[src/rtl/tx_mac_pad_fcs.sv]
// Ethernet transmit MAC: preamble/SFD insertion, zero padding, CRC-32 FCS and
// inter-frame gap, paced by the PHY adapter's byte-slot enable.
module tx_mac_pad_fcs #(
  parameter int DATA_WIDTH      = 8,
  parameter int PREAMBLE_BYTES  = 7,
  parameter int MIN_FRAME_BYTES = 60,
  parameter int PAD_EN          = 1,
  parameter int CRC_EN          = 1,
  parameter int IFG_BYTES       = 12,
  parameter int STAT_WIDTH      = 16
) (
  input  logic                  clk,
  input  logic                  reset,
  input  logic [DATA_WIDTH-1:0] s_tx_axis_tdata,
  input  logic                  s_tx_axis_tvalid,
  input  logic                  s_tx_axis_tlast,
  input  logic                  s_tx_axis_tuser,
  output logic                  s_tx_axis_trdy,
  input  logic                  rgmii_mac_tx_rdy,
  input  logic                  mii_select,
  output logic [DATA_WIDTH-1:0] rgmii_mac_tx_data,
  output logic                  rgmii_mac_tx_dv,
  output logic                  rgmii_mac_tx_er,
  output logic                  mii_mode,
  output logic [STAT_WIDTH-1:0] frame_cnt,
  output logic [STAT_WIDTH-1:0] err_cnt,
  output logic [2:0]            dbg_state
);

  localparam int               BC_W     = $clog2(MIN_FRAME_BYTES + 1);
  localparam logic [BC_W-1:0]  MIN_BC   = BC_W'(MIN_FRAME_BYTES);
  localparam logic [7:0]       PRE_LAST = 8'(PREAMBLE_BYTES - 1);
  localparam logic [7:0]       IFG_LAST = 8'(IFG_BYTES - 1);

  typedef enum logic [2:0] {
    S_IDLE, S_PREAMBLE, S_SFD, S_PAYLOAD, S_DRAIN, S_PAD, S_FCS, S_IFG
  } state_t;

  // Stream handshake: a byte transfers on a clock edge where tvalid and trdy
  // are both 1; trdy is only offered in PAYLOAD/DRAIN and only in a PHY slot.

  state_t                state, state_nxt, after_fill;
  logic [7:0]            slot_cnt;
  logic [BC_W-1:0]       byte_cnt, byte_cnt_inc;
  logic [31:0]           crc, fcs;
  logic                  bad, frame_bad, slot, start, ifg_entry;
  logic [DATA_WIDTH-1:0] data_nxt;
  logic                  dv_nxt, er_nxt;

  function automatic logic [31:0] crc_next(input logic [31:0] c, input logic [7:0] d);
    logic [31:0] r;
    r = c;
    for (int i = 0; i < 8; i++)
      r = (r[0] ^ d[i]) ? ((r >> 1) ^ 32'hEDB88320) : (r >> 1);
    return r;
  endfunction

  assign slot           = rgmii_mac_tx_rdy;
  assign s_tx_axis_trdy = ((state == S_PAYLOAD) || (state == S_DRAIN)) && slot;
  assign byte_cnt_inc   = (byte_cnt == MIN_BC) ? byte_cnt : byte_cnt + BC_W'(1);
  assign after_fill     = (CRC_EN != 0) ? S_FCS : S_IFG;
  assign fcs            = ~crc;
  assign start          = slot && (state_nxt == S_PREAMBLE) && (state != S_PREAMBLE);
  assign ifg_entry      = slot && (state_nxt == S_IFG) && (state != S_IFG);
  // An error on the closing byte must still count the frame as bad.
  assign frame_bad      = bad || ((state == S_PAYLOAD) && (!s_tx_axis_tvalid || s_tx_axis_tuser));
  assign dbg_state      = state;

  always_ff @(posedge clk or posedge reset) begin
    if (reset) state <= S_IDLE;
    else       state <= state_nxt;
  end

  always_comb begin
    state_nxt = state;
    if (slot) begin
      case (state)
        S_IDLE:     if (s_tx_axis_tvalid) state_nxt = S_PREAMBLE;
        S_PREAMBLE: if (slot_cnt == PRE_LAST) state_nxt = S_SFD;
        S_SFD:      state_nxt = S_PAYLOAD;
        S_PAYLOAD: begin
          if (!s_tx_axis_tvalid) state_nxt = S_DRAIN;
          else if (s_tx_axis_tlast)
            state_nxt = ((PAD_EN != 0) && (byte_cnt_inc < MIN_BC)) ? S_PAD : after_fill;
        end
        S_DRAIN:    if (s_tx_axis_tvalid && s_tx_axis_tlast) state_nxt = S_IFG;
        S_PAD:      if (byte_cnt_inc == MIN_BC) state_nxt = after_fill;
        S_FCS:      if (slot_cnt == 8'd3) state_nxt = S_IFG;
        // A frame already waiting starts straight after the last gap slot.
        S_IFG:      if (slot_cnt == IFG_LAST)
                      state_nxt = s_tx_axis_tvalid ? S_PREAMBLE : S_IDLE;
        default:    state_nxt = S_IDLE;
      endcase
    end
  end

  always_comb begin
    data_nxt = '0;
    dv_nxt   = 1'b0;
    er_nxt   = 1'b0;
    case (state)
      S_PREAMBLE: begin data_nxt = 8'h55; dv_nxt = 1'b1; end
      S_SFD:      begin data_nxt = 8'hD5; dv_nxt = 1'b1; end
      S_PAYLOAD: begin
        dv_nxt = 1'b1;
        if (s_tx_axis_tvalid) begin
          data_nxt = s_tx_axis_tdata;
          er_nxt   = s_tx_axis_tuser;
        end else begin
          er_nxt   = 1'b1;
        end
      end
      S_PAD:      dv_nxt = 1'b1;
      S_FCS: begin
        dv_nxt = 1'b1;
        case (slot_cnt[1:0])
          2'd0:    data_nxt = fcs[7:0];
          2'd1:    data_nxt = fcs[15:8];
          2'd2:    data_nxt = fcs[23:16];
          default: data_nxt = fcs[31:24];
        endcase
      end
      default: ;
    endcase
  end

  always_ff @(posedge clk or posedge reset) begin
    if (reset) begin
      rgmii_mac_tx_data <= '0;
      rgmii_mac_tx_dv   <= 1'b0;
      rgmii_mac_tx_er   <= 1'b0;
      mii_mode          <= 1'b0;
      frame_cnt         <= '0;
      err_cnt           <= '0;
      crc               <= 32'hFFFFFFFF;
      byte_cnt          <= '0;
      slot_cnt          <= '0;
      bad               <= 1'b0;
    end else if (slot) begin
      rgmii_mac_tx_data <= data_nxt;
      rgmii_mac_tx_dv   <= dv_nxt;
      rgmii_mac_tx_er   <= er_nxt;
      slot_cnt          <= (state_nxt != state) ? 8'd0 : slot_cnt + 8'd1;
      if (start) begin
        crc      <= 32'hFFFFFFFF;
        byte_cnt <= '0;
        bad      <= 1'b0;
        mii_mode <= mii_select;
      end else if ((state == S_PAYLOAD) && s_tx_axis_tvalid) begin
        crc      <= crc_next(crc, s_tx_axis_tdata);
        byte_cnt <= byte_cnt_inc;
        if (s_tx_axis_tuser) bad <= 1'b1;
      end else if (state == S_PAYLOAD) begin
        bad      <= 1'b1;
      end else if (state == S_PAD) begin
        crc      <= crc_next(crc, 8'h00);
        byte_cnt <= byte_cnt_inc;
      end
      if (ifg_entry) begin
        if (frame_bad) err_cnt   <= err_cnt + STAT_WIDTH'(1);
        else           frame_cnt <= frame_cnt + STAT_WIDTH'(1);
      end
    end
  end

endmodule

[config.mk]
export PLATFORM = asap7
export DESIGN_NAME = tx_mac_pad_fcs
export DESIGN_NICKNAME = d
export VERILOG_FILES = /design/src/rtl/tx_mac_pad_fcs.sv
export SDC_FILE = /design/constraint.sdc
export NUM_CORES = 1
export LEC_CHECK = 0
export BUFFER_PORTS_ARGS = -buffer_cell BUFx3_ASAP7_75t_R
export CAP_MARGIN = 15
export CORE_MARGIN = 1
export CORE_UTILIZATION = 32
export CORNER = TC
export CTS_BUF_LIST = BUFx4_ASAP7_75t_R BUFx8_ASAP7_75t_R
export DETAILED_ROUTE_END_ITERATION = 8
export HOLD_SLACK_MARGIN = 12.0
export SYNTH_ARGS = -nofsm -noshare
export SYNTH_HDL_FRONTEND = slang
export SYNTH_SLANG_ARGS = --single-unit
export TNS_END_PERCENT = 50
[constraint.sdc]
# times in ps, capacitances in fF
create_clock -name clk -period 600 [get_ports clk]
set_clock_uncertainty 20 [all_clocks]
set_input_delay 120 -clock clk [delete_from_list [all_inputs] [get_ports clk]]
set_output_delay 120 -clock clk [all_outputs]
set_load 10 [all_outputs]
Word level (Yosys, flattened, before mapping)
Index checks and enable logic that the tools add are counted.

Bits in latches: 0. Register bits: 93. Memories kept: 0. Logic and storage cells: 132. ROM bits: 0. RAM bits: 0. Input port bits: 15.

Shift-type cells: 0. Multipliers: 0. Bitwise operators: 25. Reduce and logical (&&, ||, !) cells: 22. Mux-type cells: 48. $lt $le $gt $ge: 1. Equality and inequality tests: 21. Add/sub/neg operators: 4. Div/mod/pow operators: 0.

Operators with widths (number): $mux W32 (20); $not A13 Y14 (15); $add A16 B1 Y16 const B (2); $not A32 Y32 (1); $pmux W8 S4 (1); $mux W6 (5); $mux W3 (9); $pmux W3 S8 (1); $pmux W8 S3 (1); $mux W8 (2); $eq A3 B3 Y1 const B (5); $eq A6 B6 Y1 const B (2); $reduce_and A3 Y1 (4); $ne A3 B3 Y1 const B (3); $add A8 B1 Y8 const B (1); $eq A8 B2 Y1 const B (1); $eq A8 B3 Y1 const B (1); $eq A8 B4 Y1 const B (1); $logic_and A1 B1 Y1 (8); $mux W1 (8); $xor A1 B1 Y1 (8); $add A6 B1 Y6 const B (1); $eq A3 B1 Y1 const B (2); $eq A3 B2 Y1 const B (2); 14 further kinds (17).

Longest topological paths before layout
Gate-level depths: netlist of run 1.

Word-level depth: 20. Depth in mapped cells: 13. Depth with buffers taken out: 8.

Worst setup path before layout of run 1
Ideal clock, no wire load.

Path kind: input to register. From: in s_tx_axis_tdata[3]. To: reg crc[22]. Arrival time: 388.5 ps. Path slack: 163.6 ps. Required time: 552.1 ps. Stages on the path: 9. Setup time: 27.9 ps. Path through: BUFx2 > XNOR2x2 > XNOR2x2 > XNOR2x2 > XNOR2x2 > XNOR2x2 > AO21x1 > XNOR2x2 > AOI22x1.

Word-level cells in the longest chain between the ends: 10.

RTL lines: from (decl) (RTL line 14) `input logic [DATA_WIDTH-1:0] s_tx_axis_tdata,`; $xor A1 B1 Y1 * (RTL line 54) `r = (r[0] ^ d[i]) ? ((r >> 1) ^ 32'hEDB88320) : (r >> 1);`; $mux W32 * (2 in a row) (RTL line 54); $not A13 Y14 (no source line); $mux W32 * (RTL line 54); $not A13 Y14 (no source line); $mux W32 * (2 in a row) (RTL line 54); $mux W32 * (RTL line 149) `end else if ((state == S_PAYLOAD) && s_tx_axis_tvalid) begin`; $mux W32 * (RTL line 144) `if (start) begin`; to (signal assigned) (RTL line 150) `crc <= crc_next(crc, s_tx_axis_tdata);`; to (signal assigned) (RTL line 156) `crc <= crc_next(crc, 8'h00);`; to (decl) (RTL line 45) `logic [31:0] crc, fcs;`.

Mark *: on every way between the ends. The rest lies on a longest branch, timed or not. A chain may end at the register's enable or synchronous reset.

Worst setup path in the final report of run 1
From: reg state[0], in the netlist dbg_state[0]. To: reg crc[12].

Word-level cells in the longest chain between the ends: 9. Elaborated cells between the ends (all ways): 28. Those cells by class: eq/ne (10); mux (12); reduce/logical (6).

RTL lines: from (decl) (RTL line 42) `state_t state, state_nxt, after_fill;`; from (signal assigned) (RTL line 71) `else state <= state_nxt;`; $mux W3 (RTL line 83) `else if (s_tx_axis_tlast)`; $mux W3 (RTL line 82) `if (!s_tx_axis_tvalid) state_nxt = S_DRAIN;`; $pmux W3 S8 (RTL line 77) `case (state)`; $mux W3 (RTL line 76) `if (slot) begin`; $eq A3 B1 Y1 (RTL line 63) `assign start = slot && (state_nxt == S_PREAMBLE) && (state != S_PREAMBLE);`; $logic_and A1 B1 Y1 (2 in a row) (RTL line 63); $ne A3 B3 Y1 (no source line) or $reduce_bool A3 Y1 (tied branches); $reduce_and A3 Y1 (no source line).

Several ways; a longest one is shown, not always the timed one.

==> reports/summary.md, run 1 <==
Placed design
* **worst slack at placement** 88.8 ps
* **HPWL Detailed** 1470 um
* **count of input and output buffers** 61
* **RePlAce Congestion** 0.563

Final layout
* **sequential cell area** 35.3 um2
* **fill cell instance count of the final layout** 1477
* **leading cell type in the layout, fill and taps excluded** XNOR2x2
* **total area of multi-input combinational cells** 56.0 um2
* **commonest non-fill, non-tap cells in the layout** XNOR2x2 (126), DFFASRHQNx1 (93), TIEHIx1 (93), INVx1 (75), BUFx3 (71)
* **share of layout cells above drive strength 1** 41.1%
* **# diodes** 0
* **area added between synthesis and finish** 12.5%
* **Final Net Count** 818

Logic synthesis
* **post-synthesis instance area** 98.9 um2
* **sequential cell area fraction in the yosys report** 35.6%
* **Synth Warn #** 1
* **Synth Flop Type** DFFASRHQNx1
* **total of flip-flops plus latches after synthesis** 93
* **number of unique standard cell types used by synthesis** 37
* **cells after synthesis** 670
* **average size of a mapped cell** 0.148 um2
* **async set-reset flop share out of synthesis** 100%

Setup path
* **worst r2r dst** crc[12]
* **worst r2r src** dbg_state[0]
* **FF-to-FF setup slack** 79 ps
* **type of the setup path with the least slack** reg2reg
* **required time reported for the critical path endpoint** 627 ps
* **worst setup path startpoint** dbg_state[0]
* **arrival time of the worst setup path** 548 ps
* **crit-path max FO** 18
* **startpoint type of the worst setup path** flop
* **Worst Setup End Kind** flop
* **reg2reg path depth** 9

Route
* **drc violations** 0
* **mean routed wirelength per cell** 2.13 um
* **total routed wirelength** 2000 um
* **count of TritonRoute iterations in the first routing pass** 5
* **via count** 6547
* **vias per std cell** 6.99
* **1st-iter DRT viols** 158
* **number of antenna-violating nets in the routed design** 0

GRT
* **total routing resource utilization after global routing** 6.34%
* **vias in the first global route** 5763
* **Overflow after GRT** 0
* **first-pass GRT wire length** 3100 um
* **peak-usage layer in the global routing report** M2
* **largest net degree at the start of global routing** 56
* **M3 Resource Use GR** 12.2%
* **M2 Use GR** 15.8%
* **global routing usage on M4** 1.02%

Timing
* **Worst slew margin** 23.0%
* **Max Fclk** 1.92 GHz
* **Setup TNS Final** 0 ps
* **final-report hold violation count** 0
* **Tcrit/Tclk final** 86.9%
* **total count of max-transition violations in the final report** 0
* **RSZ-0062 raised after global routing** false
* **Tightest Pin Transition** 246 ps
* **endpoints failing setup** 0
* **post-route minimum period** 521 ps
* **least setup slack across all paths after layout** 78.9 ps

Floorplanning
* **vertical extent of the die** 19.6 um
* **Std-Cell Core Area** 303 um2
* **Horiz. Die Dim** 19.6 um
* **Starting Density** 32.6%
* **count of boundary I/O pins** 62
* **Row Count** 64
* **Die ar.** 383 um2

Hold path
* **start point of the worst hold path** crc[16]
* **end point of the most critical hold path** crc[16]
* **Tightest Hold Check Type** reg2reg
* **Min-Delay Path Depth** 1

Clock tree
* **number of buffers created by CTS** 9
* **source-to-sink clock delay at the later pin of the worst-skew pair** 69 ps
* **clk sink count** 93
* **# H-tree levels** 3
* **CTS Hold Buffers Added** 0
* **total of cells resized after clock tree synthesis** 0
* **CTS tree** done
* **Root Buffer** BUFx4
* **CTS clock-pin slew for the worst setup and hold paths** 30 ps
* **buffer levels on the longest clock path** 2
* **buffers inserted during post-CTS setup optimization** 0

Pwr
* **static power due to leakage** 81.2 nW
* **power density normalized to cell area** 14500 nW/um2
* **maximum vdd ir drop** 4.18 mV

Status
* **run status** finished, final reports clean

Job
* **number of maximum-capacitance constraint violations** 0

## metrics by stage
step / hold WS [ps] / std cells / total power (W) / utilization, % / instance area (um2)
2_1_floorplan: 35.0 / 762 / 0.00142 / - / 103
3_3_place_gp: 37.0 / 920 / 0.00151 / 35.9 / 109
3_5_place_dp: 38.2 / 920 / 0.00151 / 35.9 / 109
4_1_cts: 36.9 / 936 / 0.00162 / 36.7 / 111
5_1_grt: 38.7 / 936 / 0.00167 / 36.7 / 111
6_report: 36.9 / 936 / 0.00161 / 36.7 / 111
## registers in the layout, indices dropped and copies added, names as in the netlist
signal,flops
rgmii_mac_tx_dv,1
err_cnt,16
slot_cnt,8
dbg_state,3
crc,32
byte_cnt,6
rgmii_mac_tx_er,1
rgmii_mac_tx_data,8
mii_mode,1
bad,1
frame_cnt,16
## synth_stat cells (5+ instances only)
master,count,share of area [%]
AO221x1,8,1.2
XOR2x2,24,3.9
XNOR2x1,5,0.88
OR5x1,10,1.2
AO32x1,5,0.59
AND2x2,36,3.2
NOR2x1,12,1.1
XNOR2x2,126,20
AND4x1,5,0.52
OR2x2,7,0.62
OA211x2,13,1.5
BUFx3,5,0.44
OR4x1,11,1.1
AOI22x1,28,4.1
AOI21x1,6,0.71
OR3x1,27,2.4
OA21x2,26,2.7
OAI21x1,9,1.1
BUFx2,29,2.1
BUFx6f,5,0.74
INVx1,76,3.4
DFFASRHQNx1,93,36
AO21x1,39,3.4
AND3x1,21,1.9
NAND2x1,25,2.2
## worst max-delay path, stage by stage, from the launching register on
cell and delay, ps:
DFFASRHQNx1 119, BUFx3 42, AND3x4 34, AND5x2 42, NOR3x1 18, AO21x2 34
OR4x1 43, AO21x2 64, BUFx6f 50, AOI22x1 20
## report_power, final
part | internal [W] | switching (W)
clock network | 0.0000369 | 0.0000723
logic | 0.000704 | 0.000485
registers | 0.000233 | 0.0000817
total | 0.000974 | 0.000639
## final cells by class
cell class,instances,share of cell area [%]
Clock buffer,10,0.917
Clock inverter,6,1.13
Inverter,80,3.26
Multi-Input combinational cell,454,50.3
Sequential cell,93,31.7
Tap cell,128,3.35
Tie cell,93,3.66
Timing Repair Buffer,72,5.71
## cells by family (layout without fill, tap and decap cells)
group                     Yosys count  count (layout)  synth area share (%)
and+or+nand+nor                   162             162                  15.5
xor gates and xnor gates          155             155                  25.2
AOI/OAI and AO/OA                 137             137                  15.8
buffers and inverters             122             168                  7.75
DFF                                93              93                  35.6
other                               1              93                0.0442
## routing by layer
| metal | up-vias | routed length (um) |
|---|---|---|
| M7 | - | 0 |
| M2 | 3828 | 869 |
| M5 | 0 | 58 |
| M3 | 283 | 943 |
| M4 | 45 | 125 |
| M1 | 2391 | - |
| M6 | 0 | 0 |
## worst max path at each step
stage / slack [ps] / depth (start not counted) / endpoint
floorplan: 52 / 1 / crc[0]
global placement: 92 / 9 / crc[1]
detailed placement: 89 / 9 / crc[1]
CTS: 85 / 9 / crc[18]
global route: 64 / 9 / crc[12]
finish: 79 / 9 / crc[12]
No activity file was read; power rests on OpenSTA's default activity.
==> inputs of run 2 (changes only) <==
ABC_AREA = 1   (was unset)
SKIP_LAST_GASP = 1   (was unset)
==> run 2 against run 1 <==
  * Utilization decreased by 0.72 points
  * Routed wire length rose by 30%
  * Synthesized area is 21% higher
  * Combinational power is 21% higher
  * Clock power increased by 4%
  * Final cell count is 23% higher
  * Critical path depth rose by 3
  * Die area up 19%
  * Worst setup slack improved by 45 ps
==> reports/summary.md, run 2 <==
Floorplanning
* **Die ar.** 456 um2, +19%
* **Starting Density** 32.4%, -0.24 points
* **Std-Cell Core Area** 371 um2, +22%
* **count of boundary I/O pins** 62, unchanged
* **vertical extent of the die** 21.4 um, +9.1%
* **Horiz. Die Dim** 21.4 um, +9.1%
* **Row Count** 71, +11%

Final layout
* **leading cell type in the layout, fill and taps excluded** OAI21x1
* **# diodes** 0, unchanged
* **fill cell instance count of the final layout** 1800, +22%
* **total non-filler cell area in the finished layout** 133 um2, +20%
* **Final Net Count** 1018, +24%
* **area added between synthesis and finish** 11.1%
* **final core area utilization** 36.0%, -0.72 points
* **share of layout cells above drive strength 1** 32.8%, -8.3 points
* **non-filler cells in the finished layout** 1150, +23%
* **max FFs per register** 32, unchanged
* **commonest non-fill, non-tap cells in the layout** OAI21x1 (154), XOR2x2 (139), INVx1 (109), DFFASRHQNx1 (93), TIEHIx1 (93)
* **leading registers by flop count** crc x32, err_cnt x16, frame_cnt x16
* **most flop-heavy register** crc

Clock tree
* **CTS clock-pin slew for the worst setup and hold paths** 34 ps, +3 ps
* **source-to-sink clock delay at the later pin of the worst-skew pair** 71 ps, +2 ps
* **buffer levels on the longest clock path** 2, unchanged
* **CTS Hold Buffers Added** 0, unchanged
* **clk sink count** 93, unchanged
* **# H-tree levels** 3, unchanged
* **buffers inserted during post-CTS setup optimization** 0, unchanged
* **number of buffers created by CTS** 9, unchanged
* **Root Buffer** BUFx4
* **CTS tree** done
* **total of cells resized after clock tree synthesis** 0, unchanged

Setup path
* **crit-path max FO** 15, -3
* **startpoint type of the worst setup path** flop
* **Worst Setup End Kind** flop
* **arrival time of the worst setup path** 506 ps, -42 ps
* **type of the setup path with the least slack** reg2reg
* **required time reported for the critical path endpoint** 630 ps, +3 ps

Pwr
* **static power due to leakage** 98.0 nW, +21%
* **maximum vdd ir drop** 4.33 mV, +3.7%
* **power density normalized to cell area** 13800 nW/um2, -5.1%

Timing
* **Max Fclk** 2.10 GHz, +9.5%
* **final-report hold violation count** 0, unchanged
* **endpoints failing setup** 0, unchanged
* **Setup TNS Final** 0 ps, unchanged
* **least setup slack across all paths after layout** 124 ps, +45.4 ps
* **RSZ-0062 raised after global routing** false
* **total count of max-transition violations in the final report** 0, unchanged
* **Tcrit/Tclk final** 79.3%, -7.6 points
* **Tightest Pin Transition** 244 ps, -1.90 ps
* **post-route minimum period** 476 ps, -45.4 ps
* **Worst slew margin** 23.6%, +0.59 points

Logic synthesis
* **post-synthesis instance area** 120 um2, +21%
* **post-synthesis xor/xnor area fraction** 22.3%, -2.9 points
* **main combinational cell family by area after synthesis** compound AO/OA/AOI/OAI gates
* **Synth Warn #** 1, unchanged
* **average size of a mapped cell** 0.138 um2, -6.8%
* **dominant cell type by area after synthesis** DFFASRHQNx1
* **Synth Flop Type** DFFASRHQNx1
* **share of the synthesized area in the top cell type** 29.4%, -6.3 points
* **cells after synthesis** 872, +30%
* **top cells by instance count after synthesis** OAI21x1 (154), XOR2x2 (139), INVx1 (111), DFFASRHQNx1 (93), NAND2x1 (54)
* **sequential cell area fraction in the yosys report** 29.4%, -6.3 points
* **async set-reset flop share out of synthesis** 100%, unchanged
* **number of unique standard cell types used by synthesis** 35, -5.4%
* **simple logic cell fraction of the synthesized area** 16.0%, +0.52 points
* **post-synthesis compound-gate area fraction** 24.5%, +8.7 points
* **cell types with the largest area share after synthesis** DFFASRHQNx1 (29%), XOR2x2 (19%), OAI21x1 (15%)
* **most repeated cell in the gate-level netlist after synthesis** OAI21x1
* **total of flip-flops plus latches after synthesis** 93, unchanged
* **Adder-Cell Fraction of Synth Area** 0%, unchanged

Placed design
* **count of input and output buffers** 61, unchanged
* **RePlAce Congestion** 0.544, -3.5%
* **HPWL Detailed** 1880 um, +28%
* **post-detailed-placement cell area** 131 um2, +20%
* **Placed Cells incl. Taps** 1134, +23%
* **worst slack at placement** 133 ps, +44.4 ps

Route
* **via count** 7837, +20%
* **mean routed wirelength per cell** 2.25 um, +5.6%
* **count of TritonRoute iterations in the first routing pass** 4, -1
* **1st-iter DRT viols** 61, -61%
* **vias per std cell** 6.81, -2.6%
* **drc violations** 0, unchanged
* **number of antenna-violating nets in the routed design** 0, unchanged
* **total routed wirelength** 2590 um, +30%

Job
* **number of maximum-capacitance constraint violations** 0, unchanged

GRT
* **vias in the first global route** 7157, +24%
* **total routing resource utilization after global routing** 6.93%, +0.59 points
* **Overflow after GRT** 0, unchanged
* **first-pass GRT wire length** 4000 um, +29%
* **largest net degree at the start of global routing** 53, -5.4%

Status
* **run status** finished, final reports clean

Hold path
* **Tightest Hold Check Type** reg2reg

## run 2: cell count changes in the layout (fill, tap and decap cells not counted), sizes merged, moves of 12 or more
| cell | change |
|---|---|
| OR3 | -21 |
| AOI22 | -25 |
| XOR2 | +115 |
| INV | +39 |
| OAI21 | +145 |
| NAND2 | +30 |
| OA211 | -13 |
| XNOR2 | -103 |
| NOR3 | +12 |
| NOR2 | +41 |
| AO22 | +21 |
## run 2: worst paths after layout
kind                                       from              endpoint  slack [ps]  cells after the start
setup / recovery                   dbg_state[0]               crc[14]         124                     12
setup reg to reg                   dbg_state[0]               crc[14]         124                     12
hold reg to reg            rgmii_mac_tx_data[3]  rgmii_mac_tx_data[3]          37                      1
max in group asynchronous                 reset            err_cnt[1]         355                      3
min in group asynchronous                 reset         frame_cnt[10]          50                      2
hold / removal             rgmii_mac_tx_data[3]  rgmii_mac_tx_data[3]          37                      1
## run 2: final cells by class
cell class,instances,area [um2],area share [%]
multi-input cells,615,75.5,56.6
flip-flops and latches,93,35.3,26.4
repair buffers,73,6.62,4.97
inverters,118,5.42,4.07
well taps,142,4.14,3.11
tie cells,93,4.07,3.05
clock inverters,7,1.41,1.06
clock buffers,9,0.919,0.689
## run 2: per-layer routing
metal	wire length (um)	track usage, %	vias up
M4	197	1.95	23
M1	-	-	2973
M5	25	0.879	0
M2	1090	16.8	4549
M7	0	0	-
M6	0	0	0
M3	1280	14.0	292
## run 2: cell families (layout without fill, tap and decap cells)
family                    count (synthesis)  in the layout
DFF                                      93             93
and+or+nand+nor                         192            192
other                                     1             93
xor gates and xnor gates                167            167
buffers and inverters                   163            207
AOI/OAI and AO/OA                       256            256
## run 2: critical path, stage by stage (launching register included)
cell,delay [ps]
DFFASRHQNx1,91
INVx4,24
NOR2x1,21
NAND2x1,29
OAI21x1,29
NOR2x1,19
NAND3x1,13
OAI21x1,23
INVx2,25
AOI21x1,74
BUFx6f,48
OAI21x1,17
OAI21x1,10
## run 2: stage by stage
step           power, W  hold slack [ps]
6_report        0.00183             37.3
3_5_place_dp    0.00173             40.1
2_1_floorplan   0.00160             35.2
4_1_cts         0.00184             38.4
5_1_grt         0.00190             40.2
3_3_place_gp    0.00172             40.1
## run 2: power breakdown
group	switching, W	internal (W)
logic	0.000698	0.000745
registers	0.0000683	0.000210
clock network	0.0000777	0.0000357
==> inputs of run 3 (changes only) <==
clock period = 385 ps   (was 600 ps; I/O delays follow)
==> run 3 against run 2 <==
  * Largest power group unchanged
  * Sequential cell count unchanged
  * Utilization increased by 2.5 points
  * The run now ends with negative setup slack unresolved
  * Critical endpoint is now crc[19]
  * Critical path type unchanged
  * Clock power increased by 60%
  * Critical path depth increased by 1
  * Via count increased by 7.6%
  * First-iteration DRC count increased by 43%
  * Count of clock-buffer cells in the layout increased by 1
==> reports/summary.md, run 3 (synthesis results as in run 2) <==
Status
* **run status** finished, violations left
* **failing checks** negative setup slack

GRT
* **total routing resource utilization after global routing** 7.28%, +0.35 points
* **first-pass GRT wire length** 4190 um, +4.8%
* **Overflow after GRT** 0, unchanged
* **vias in the first global route** 7527, +5.2%
* **peak-usage layer in the global routing report** M2
* **largest net degree at the start of global routing** 55, +3.8%
* **M2 Use GR** 17.6%, +0.77 points
* **global routing usage on M4** 1.71%, -0.25 points
* **M3 Resource Use GR** 15.1%, +1.1 points

Final layout
* **final core area utilization** 38.5%, +2.5 points
* **# diodes** 0, unchanged
* **Final Net Count** 1101, +8.2%
* **area added between synthesis and finish** 18.8%
* **leading registers by flop count** crc x32, err_cnt x16, frame_cnt x16
* **fill cell instance count of the final layout** 1814, +0.78%
* **leading cell type in the layout, fill and taps excluded** OAI21x1
* **most flop-heavy register** crc
* **commonest non-fill, non-tap cells in the layout** OAI21x1 (154), XOR2x2 (139), BUFx3 (131), INVx1 (109)
* **share of layout cells above drive strength 1** 38.4%, +5.6 points
* **max FFs per register** 32, unchanged

Setup path
* **FF-to-FF setup slack** -5 ps, -129 ps
* **worst r2r src** dbg_state[1]
* **crit-path max FO** 8, -7
* **arrival time of the worst setup path** 421 ps, -84 ps
* **critical-path cell list** BUFx3 -> OR3x1 -> AOI21x1 -> INVx1 -> NAND3x1 -> OAI21x1 -> INVx2 -> NAND2x2 -> INVx4 -> OAI21x1 -> BUFx6f -> BUFx12f -> OAI21x1
* **crit path buf inv count** 6, +3
* **crit-path most repeated cell** OAI21x1
* **reg2reg path depth** 13, +1
* **worst r2r dst** crc[19]
* **type of the setup path with the least slack** reg2reg
* **required time reported for the critical path endpoint** 417 ps, -213 ps
* **Worst Setup End Kind** flop
* **library cell contributing the largest single delay on the critical path** DFFASRHQNx1
* **CP top delay family** buffers and inverters
* **startpoint type of the worst setup path** flop
* **Slowest Stage Delay on Critical Path** 75 ps, -16 ps

Timing
* **Tcrit/Tclk final** 101%, +22 points
* **least setup slack across all paths after layout** -4.70 ps, -129 ps
* **Worst slew margin** 60.7%, +37 points
* **final-report hold violation count** 0, unchanged
* **RSZ-0062 raised after global routing** true
* **Max Fclk** 2.57 GHz, +22%
* **endpoints failing setup** 27, +27
* **total count of max-transition violations in the final report** 0, unchanged
* **Tightest Pin Transition** 126 ps, -119 ps
* **Setup TNS Final** -50.5 ps, -50.5 ps
* **post-route minimum period** 390 ps, -86.1 ps

Pwr
* **maximum vdd ir drop** 5.90 mV, +36%
* **switching part of the total** 44.5%, -1.5 points
* **combinational share of power** 80.9%, +2.2 points
* **P_int** 0.00169 W, +71%
* **power density normalized to cell area** 21400 nW/um2, +56%
* **power share of the clock group** 5.9%, -0.3 points
* **sequential share of power** 13.1%, -2.1 points
* **Sw Pwr** 0.00136 W, +61%
* **static power due to leakage** 117 nW, +19%

Route
* **total routed wirelength** 2710 um, +4.7%
* **via count** 8430, +7.6%
* **1st-iter DRT viols** 87, +43%
* **count of TritonRoute iterations in the first routing pass** 2, -2
* **vias per std cell** 6.84, +0.33%
* **mean routed wirelength per cell** 2.20 um, -2.3%
* **number of antenna-violating nets in the routed design** 0, unchanged
* **drc violations** 0, unchanged

Hold path
* **Min-Delay Path Depth** 3, +2
* **Tightest Hold Check Type** in2reg
* **end point of the most critical hold path** mii_mode
* **start point of the worst hold path** mii_select

Job
* **number of maximum-capacitance constraint violations** 0, unchanged

Placed design
* **RePlAce Congestion** 0.572, +5.3%
* **HPWL Detailed** 2010 um, +7.1%
* **count of input and output buffers** 61, unchanged

Clock tree
* **Root Buffer** BUFx4
* **CTS tree** done
* **# H-tree levels** 3, unchanged
* **source-to-sink clock delay at the later pin of the worst-skew pair** 71 ps, about the same
* **clk sink count** 93, unchanged
* **buffer levels on the longest clock path** 2, unchanged
* **CTS clock-pin slew for the worst setup and hold paths** 33 ps, about the same
* **number of buffers created by CTS** 9, unchanged

Floorplanning
* **Die ar.** 456 um2, unchanged
* **Horiz. Die Dim** 21.4 um, unchanged
* **Starting Density** 32.4%, unchanged
* **vertical extent of the die** 21.4 um, unchanged
* **Std-Cell Core Area** 371 um2, unchanged
* **count of boundary I/O pins** 62, unchanged
* **Row Count** 71, unchanged

## run 3: through the flow
stage               total power (W)  setup WS (ps)  hold WS (ps)  instance area [um2]  cells
global route                0.00316          -16.2          14.6                  143   1233
CTS                         0.00302         -0.945          15.6                  141   1229
finish                      0.00305          -4.70          18.1                  143   1233
floorplan                   0.00249          -27.2          35.2                  125    964
detailed placement          0.00280           5.48          38.4                  138   1201
global placement            0.00279           7.89          37.7                  138   1201
## run 3: final cells by class
class	count	area, um2	area share, %
sequential	93	35.3	24.7
tap	142	4.14	2.91
inverter	118	5.44	3.82
clock buffer	10	1.09	0.767
tie	93	4.07	2.85
multi-input combinational	615	75.7	53.1
clock inverter	6	1.08	0.757
timing repair buffer	156	15.7	11.0
## run 3: power by group through the flow
stage                     combinational [W]  sequential (W)  clock [W]
after detailed placement            0.00239        0.000410          0
final                               0.00247        0.000400   0.000181
after global routing                0.00256        0.000407   0.000193
after CTS                           0.00244        0.000401   0.000185
after floorplan                     0.00210        0.000390          0
after global placement              0.00238        0.000409          0
## run 3: worst max path at each step
stage                  from     endpoint  slack (ps)  depth (start not counted)
4_1_cts        dbg_state[1]      crc[22]        -0.9                         15
5_1_grt        dbg_state[1]      crc[19]         -16                         13
3_3_place_gp    byte_cnt[1]       crc[0]           8                         12
3_5_place_dp    byte_cnt[0]       crc[0]           5                         12
6_report       dbg_state[1]      crc[19]          -5                         13
2_1_floorplan  dbg_state[0]  err_cnt[15]         -27                          9
## run 3: metal layers
layer,vias to the layer above,wire [um]
M7,-,0
M6,0,0
M5,0,19
M4,20,239
M3,405,1360
M2,4866,1100
M1,3139,-
## run 3: worst register-to-register path, stage by stage (launching register included)
cell         delay, ps
DFFASRHQNx1         75
BUFx3               27
OR3x1               38
AOI21x1             32
INVx1               19
NAND3x1             17
OAI21x1             19
INVx2               17
NAND2x2             16
INVx4               10
OAI21x1             13
BUFx6f              28
BUFx12f             22
OAI21x1             19
## run 3: timing repair
item,in CTS,in global routing
gates cloned,4,0
endpoints found under the setup margin,1,68
pin swaps,5,26
hold buffers,1,0
gates resized for setup,14,12
setup buffers,7,6
hold endpoints to repair,6,0
